===== src/rtl/imem_loader_pkg.sv =====
// Shared types and constants for the boot-time instruction memory loader.
package imem_loader_pkg;

  localparam int IMEM_DEPTH     = 1024;
  localparam int BYTES_PER_WORD = 4;

  typedef enum logic [1:0] {
    IDLE  = 2'd0,
    LOAD  = 2'd1,
    WRITE = 2'd2,
    DONE  = 2'd3
  } loader_state_t;

endpackage


===== src/rtl/byte_packer.sv =====
// Packs bytes little-endian into a 32-bit word; one byte per push, no internal latency.
// No backpressure of its own: the caller only pushes when it can take a full word.
module byte_packer
  import imem_loader_pkg::*;
(
  input  logic        clk,
  input  logic        rst_n,
  input  logic        clr,
  input  logic        push,
  input  logic [7:0]  byte_in,
  output logic [31:0] word,
  output logic        full
);

  localparam int IW = $clog2(BYTES_PER_WORD);

  logic [IW-1:0] idx;

  always_ff @(posedge clk or negedge rst_n) begin
    if (!rst_n) begin
      idx  <= '0;
      word <= '0;
    end else if (clr) begin
      idx <= '0;
    end else if (push) begin
      word[{idx, 3'b000} +: 8] <= byte_in;
      idx                      <= idx + 1'b1;
    end
  end

  // High while the next push will complete the word.
  assign full = (idx == IW'(BYTES_PER_WORD - 1));

endmodule


===== src/rtl/imem_loader.sv =====
// Fills instruction memory from a byte stream, one word write per 4 accepted bytes (5 cycles/word).
// Stalls on low byte_valid; byte_ready drops during the write cycle and outside a load.
module imem_loader
  import imem_loader_pkg::*;
#(
  parameter int DEPTH = IMEM_DEPTH,
  parameter int AW    = $clog2(DEPTH)
) (
  input  logic          clk,
  input  logic          rst_n,
  input  logic          start,
  input  logic [AW:0]   word_count,
  input  logic [7:0]    byte_in,
  input  logic          byte_valid,
  output logic          byte_ready,
  output logic          we,
  output logic [AW-1:0] waddr,
  output logic [31:0]   wdata,
  output logic          cpu_hold,
  output logic          busy,
  output logic          done
);

  localparam logic [AW:0] DEPTH_W = (AW + 1)'(DEPTH);

  loader_state_t state;
  logic [AW:0]   word_idx;
  logic [AW:0]   n_target;
  logic [AW:0]   n_clamped;
  logic [AW:0]   idx_next;
  logic          push;
  logic          full;
  logic          start_acc;
  logic          pack_clr;

  assign n_clamped = (word_count > DEPTH_W) ? DEPTH_W : word_count;
  assign idx_next  = word_idx + 1'b1;
  assign push      = byte_valid & byte_ready;
  assign start_acc = start & ((state == IDLE) | (state == DONE));
  // Byte index restarts both on a new load and after each word is written.
  assign pack_clr  = start_acc | (state == WRITE);
  assign waddr     = word_idx[AW-1:0];

  byte_packer u_packer (
    .clk     (clk),
    .rst_n   (rst_n),
    .clr     (pack_clr),
    .push    (push),
    .byte_in (byte_in),
    .word    (wdata),
    .full    (full)
  );

  always_ff @(posedge clk or negedge rst_n) begin
    if (!rst_n) begin
      state      <= IDLE;
      byte_ready <= 1'b0;
      we         <= 1'b0;
      busy       <= 1'b0;
      done       <= 1'b0;
      cpu_hold   <= 1'b1;
      word_idx   <= '0;
      n_target   <= '0;
    end else begin
      we <= 1'b0;
      case (state)
        IDLE, DONE: begin
          if (start) begin
            n_target <= n_clamped;
            word_idx <= '0;
            if (n_clamped == '0) begin
              state    <= DONE;
              done     <= 1'b1;
              cpu_hold <= 1'b0;
            end else begin
              state      <= LOAD;
              done       <= 1'b0;
              cpu_hold   <= 1'b1;
              busy       <= 1'b1;
              byte_ready <= 1'b1;
            end
          end
        end
        LOAD: begin
          if (push && full) begin
            state      <= WRITE;
            byte_ready <= 1'b0;
            we         <= 1'b1;
          end
        end
        WRITE: begin
          word_idx <= idx_next;
          if (idx_next == n_target) begin
            state    <= DONE;
            done     <= 1'b1;
            busy     <= 1'b0;
            cpu_hold <= 1'b0;
          end else begin
            state      <= LOAD;
            byte_ready <= 1'b1;
          end
        end
        default: begin
          state      <= IDLE;
          byte_ready <= 1'b0;
          busy       <= 1'b0;
          done       <= 1'b0;
          cpu_hold   <= 1'b1;
        end
      endcase
    end
  end

endmodule


===== config.mk =====
export PLATFORM = asap7
export DESIGN_NAME = imem_loader
export DESIGN_NICKNAME = d
export VERILOG_FILES = /design/src/rtl/imem_loader_pkg.sv /design/src/rtl/byte_packer.sv /design/src/rtl/imem_loader.sv
export SDC_FILE = /design/constraint.sdc
export NUM_CORES = 1
export LEC_CHECK = 0
export ABC_AREA = 0
export BUFFER_PORTS_ARGS = -buffer_cell BUFx2_ASAP7_75t_R
export CORE_MARGIN = 2
export CORE_UTILIZATION = 50
export CORNER = WC
export CTS_CLUSTER_DIAMETER = 5
export CTS_CLUSTER_SIZE = 20
export DETAILED_ROUTE_END_ITERATION = 6
export GPL_TIMING_DRIVEN = 0
export PLACE_DENSITY_LB_ADDON = 0.08
export SETUP_SLACK_MARGIN = 15.0
export SKIP_CTS_REPAIR_TIMING = 1
export SYNTH_ARGS = -nofsm -noshare
export SYNTH_HDL_FRONTEND = slang
export SYNTH_SLANG_ARGS = --single-unit

===== constraint.sdc =====
# times in ps, capacitances in fF
create_clock -name clk -period 700 [get_ports clk]
set_clock_uncertainty 20 [all_clocks]
set_input_delay 105 -clock clk [delete_from_list [all_inputs] [get_ports clk]]
set_output_delay 105 -clock clk [all_outputs]
set_load 1 [all_outputs]

# [After elaboration in Yosys (flattened, before gate mapping)]
# Index checks and enable logic that the tools add are counted.
[word_totals] register_bits=63 out_inout_bits=47
[classes] add_sub_neg=3 n_lt_le_gt_ge=1 eq_ne=10 n_shift=2 n_mux=27 bitwise_logic=5 n_reduce_logical=13
[op_table] cell="$bwmux W32" count=1
[op_table] cell="$shift A8 B7 Y32 const A" count=1
[op_table] cell="$shiftx A8 B7 Y32" count=1
[op_table] cell="$mux W11" count=2
[op_table] cell="$pmux W11 S2" count=1
[op_table] cell="$mux W1" count=12
[op_table] cell="$mux W2" count=6
[op_table] cell="$add A11 B1 Y11 const B" count=1
[op_table] cell="$eq A11 B11 Y1" count=1
[op_table] cell="$gt A11 B11 Y1 const B" count=1
[op_table] cell="$logic_not A11 Y1" count=1
[op_table] cell="$ne A2 B2 Y1 const B" count=4
[op_table] cell="$reduce_and A2 Y1" count=4
[op_table] cell="$reduce_and A4 Y1" count=2
[op_table] cell="$neg A5 Y7" count=1
[op_table] cell="$eq A2 B2 Y1 const B" count=3
[op_table] cell="$pmux W1 S2" count=3
[op_table] cell="$pmux W2 S3" count=1
[op_table] cell="$reduce_bool A2 Y1" count=2
[op_table] cell="$pmux W1 S3" count=1
[op_table] cell="$reduce_and A3 Y1" count=1
[op_table] cell="$add A2 B1 Y2 const B" count=1
[op_table] cell="$and A1 B1 Y1" count=2
[op_table] cell="$eq A2 B1 Y1 const B" count=1
[op_table] cell="6 further kinds" count=7

# [Logic depth before layout (Yosys ltp)]
[logic_depth] ltp_word=6 ltp_mapped=8 ltp_nobuf=6

# [By module]
# From an unflattened synthesis, not the netlist that was laid out.
[hier_totals] cells_unflattened=361 hier_area_um2=50.009
[modules_own_cells] module="imem_loader" instances=1 cells_each=204 area_each_um2=26.769 seq_area_each_um2=10.993
[modules_own_cells] module="byte_packer" instances=1 cells_each=157 area_each_um2=23.241 seq_area_each_um2=12.889

# [Least setup slack after synthesis]
# No wires, ideal clock.
[synth_path] path_type="flip-flop to flip-flop" start="reg word_idx[0]" end="reg state[1]" setup_ps=33.4 t_arrival_ps=510.1 path_slack_ps=136.5 path_stages_with_launch=9 synth_period_minus_slack_ps=563.5 path_cell_list="DFFASRHQNx1 -> BUFx6f -> OR5x1 -> BUFx3 -> OR3x1 -> AO222x2 -> OR5x1 -> NAND3x1 -> AND2x4"
[synth_between] elab_chain_len=4
[synth_lines] item="start: declaration" line_no="imem_loader.sv:27" rtl="logic [AW:0] word_idx;"
[synth_lines] item="start signal: assignment" line_no="imem_loader.sv:92" rtl="word_idx <= idx_next;"
[synth_lines] item="$add A11 B1 Y11" line_no="imem_loader.sv:37" rtl="assign idx_next = word_idx + 1'b1;"
[synth_lines] item="$eq A11 B11 Y1" line_no="imem_loader.sv:93" rtl="if (idx_next == n_target) begin"
[synth_lines] item="$mux W2" line_no="imem_loader.sv:93"
[synth_lines] item="$pmux W2 S3" line_no="imem_loader.sv:66" rtl="case (state)"
[synth_lines] item="end signal: assignment" line_no="imem_loader.sv:72" rtl="state <= DONE;"
[synth_lines] item="end signal: assignment" line_no="imem_loader.sv:94" rtl="state <= DONE;"
[synth_lines] item="end signal: assignment" line_no="imem_loader.sv:99" rtl="state <= LOAD;"
[synth_lines] item="end: declaration" line_no="imem_loader.sv:26" rtl="loader_state_t state;"
# No other way between the ends.
# A chain may end at the register's enable or synchronous reset.

# [Final worst setup path]
[layout_path] start="reg word_idx[4]" end="reg state[1]"
# Same word-level chain as after synthesis.

==> out/results.ini <==
[run_status]
status=finished, final reports clean

[yosys]
avgSynthCellArea_um2=0.137
post_synth_inst_count=357
synth_area_leader_cell=DFFASRHQNx1_ASAP7_75t_R
ys_types=27
post_synth_main_area_contributors=DFFASRHQNx1_ASAP7_75t_R, AO21x1_ASAP7_75t_R, INVx1_ASAP7_75t_R
synth_warnings=1
synth_top_area_share_pct=48.7
share_of_synthesized_area_occupied_by_flip_flops_and_latches_pct=48.7
ys_seq_elements=63
syn-cell-area_um2=49.1

[flow_run]
drv.max_cap_violation_count=0

[drt]
detailedRoute.firstIterationViolations=136
avgViaCountPerCell=6.07
wl_per_cell_um=1.79
detailroute.via_count=3513
detail_route.first_pass.iterations=4
antenna_violating_nets_post_route=0
post-route-drc-count=0
wl_mm=1.04

[die]
fp.dieArea_um2=193
die_w_um=13.9
initial_core_util_pct=51.4
floorplan.core_area_um2=95.5
die_height_um=13.9
floorplan_row_count=36
i_o_pin_count=70

[critical_path]
worst-endpoint-arrival_ps=647
critPathMostFrequentCell=OR5x1_ASAP7_75t_R
critical_path_peak_fanout=8
crit_required_ps=744
setup.worst_path.end_class=flop
critical_path.cell_chain=OR5x1, BUFx3, OR3x1, AO222x2, OR5x1, NAND3x1, AND2x4
critical-path-max-stage-delay_ps=135
slowest_stage=DFFASRHQNx1_ASAP7_75t_R
startpoint_type=flop
critPathKind=flop to flop

[sta]
final-setup-viol-count=0
timing_max_transition_violations_final=0
timing.setup.tns_ps=0
final_hold_vios=0
timing.fmax_ghz=1.66
max-slew-margin-rel_pct=62.6
layout_setup_ws_ps=97.3
post-route-min-period_ps=603
final_min_period_over_clock_period_pct=86.1
max_slew.worst_pin.slew_ps=120
grt_setup_unrepaired=false

[clock_tree]
clk_pin_slew_worst_paths_ps=46
clock_latency_ps=94
tritoncts_buffers=9
cts_max_path_buffers=2
cts_htree_levels=3
cts.root.buffer_cell=BUFx2_ASAP7_75t_R
tritoncts_clock_tree=done
clock_sink_count=63

[layout]
postLayoutCellArea_um2=60.9
design.final.nets=525
n_antenna_cell=0
area.growth.synth_to_final_pct=24.2
layout-drive-gt1-share_pct=32.7
layout.cells.non_filler=579

[power_and_ir_drop]
power_density_nw_per_um2=6360
p_leak_nw=599
worst_ir_drop_on_vdd_mv=2.09
post-layout-total-power_mw=0.387

[grt]
grt_pass1_vias=3339
grt_first_pass_wirelength_mm=1.65
track_usage_pct=6.58
grt_remaining_overflow=0
grt_start_max_net_pins=24

[place]
place_inst=562
dpl_cell_area_um2=59.4
dp_hpwl_um=802
place_ws_ps=108
io_buffers=69
gp_routability_congestion=0.561

[worst_hold_path]
hold_path_class=primary input to asynchronous set/reset pin

per-layer routing:
metal | GRT usage (%) | vias to the layer above | routed length, µm
M1 | - | 1359 | -
M2 | 14.8 | 1907 | 400
M3 | 12.4 | 191 | 485
M4 | 2.58 | 56 | 99
M5 | 2.64 | 0 | 50
M6 | 0 | 0 | 0
M7 | 0 | - | 0
state kept, by name, summed over array words and instances, names as in the netlist:
register,cells
we,1
word_idx,11
busy,1
cpu_hold,1
u_packer.idx,2
done,1
n_target,11
u_packer.word,32
state,2
byte_ready,1
Yosys cell counts, drive strengths merged:
master and count:
OA21 15, AND2 6, AO32 4, XOR2 5, OAI21 11, TIEHI 1
OR4 9, NAND3 2, AND3 19, NOR2 28, XNOR2 11, OR5 4
AND4 1, DFFASRHQN 63, INV 66, OR3 11, NAND2 12, AO222 1
BUF 33, AO21 45, MAJ 3, NOR3 2, AOI22 1, OR2 4
per-stage QoR:
step           util (%)  hold slack, ps
2_1_floorplan         -            42.2
3_3_place_gp       61.7            62.5
3_5_place_dp       62.2            65.9
4_1_cts            63.7           -9.06
5_1_grt            63.8            8.44
6_report           63.8            16.1
worst max-delay path, delay by kind of cell (launching register included):
kind	cells	cell delay, ps
compound gates	1	66
flops	1	135
buf+inv	1	43
simple gates	5	309
power by group:
group	switching [mW]	leakage, nW	total [mW]	internal [mW]
Sequential	0.0257	145	0.151	0.125
Combinational	0.0848	433	0.184	0.0987
Clock	0.0294	21.3	0.0522	0.0227
Total	0.140	599	0.387	0.247
layout make-up:
type,count,area (µm²)
Clock inverter,2,0.160
Tap cell,72,2.10
Multi-Input combinational cell,194,19.7
Inverter,66,2.89
Timing Repair Buffer,72,5.64
Clock buffer,14,1.25
Sequential cell,63,23.9
Tie cell,63,2.76
Buffer,33,2.57
Fill cell,550,34.6
final timing paths:
kind	startpoint	endpoint	slack [ps]	cells past startpoint
hold / removal	rst_n	n_target[5]$_DFFE_PN0P_	16	2
setup reg to reg	word_idx[4]$_DFFE_PN0P_	state[1]$_DFFE_PN0P_	97	7
min in group clk	word_count[10]	n_target[10]$_DFFE_PN0P_	18	2
max in group asynchronous	rst_n	u_packer.word[31]$_DFFE_PN0P_	500	4
hold reg to reg	cpu_hold$_DFFE_PN1P_	cpu_hold$_DFFE_PN1P_	64	1
setup / recovery	word_idx[4]$_DFFE_PN0P_	state[1]$_DFFE_PN0P_	97	7
kinds of logic after synthesis:
group / count (synthesis) / synth area share, %
other: 1 / 0.0892
AND/OR/NAND/NOR: 98 / 18.7
adder cells (fa/ha/maj): 3 / 0.802
flip-flops: 63 / 48.7
AO/OA/AOI/OAI: 77 / 15.4
XOR/XNOR: 16 / 5.23
buffers and inverters: 99 / 11.1
cells in the final DEF (no fill, tap or decap), types with 3 or more instances in the layout:
cell type	n
OAI21x1_ASAP7_75t_R	11
TIEHIx1_ASAP7_75t_R	63
INVx1_ASAP7_75t_R	66
OR2x2_ASAP7_75t_R	4
OR3x1_ASAP7_75t_R	11
AND3x1_ASAP7_75t_R	19
DFFASRHQNx1_ASAP7_75t_R	63
NOR2x1_ASAP7_75t_R	28
AO32x1_ASAP7_75t_R	4
OA21x2_ASAP7_75t_R	15
NAND2x1_ASAP7_75t_R	12
OR4x1_ASAP7_75t_R	9
XNOR2x2_ASAP7_75t_R	11
AND2x2_ASAP7_75t_R	5
OR5x1_ASAP7_75t_R	4
AO21x1_ASAP7_75t_R	45
XOR2x2_ASAP7_75t_R	5
BUFx2_ASAP7_75t_R	111
MAJx2_ASAP7_75t_R	3
No activity file was read; power rests on OpenSTA's default activity.
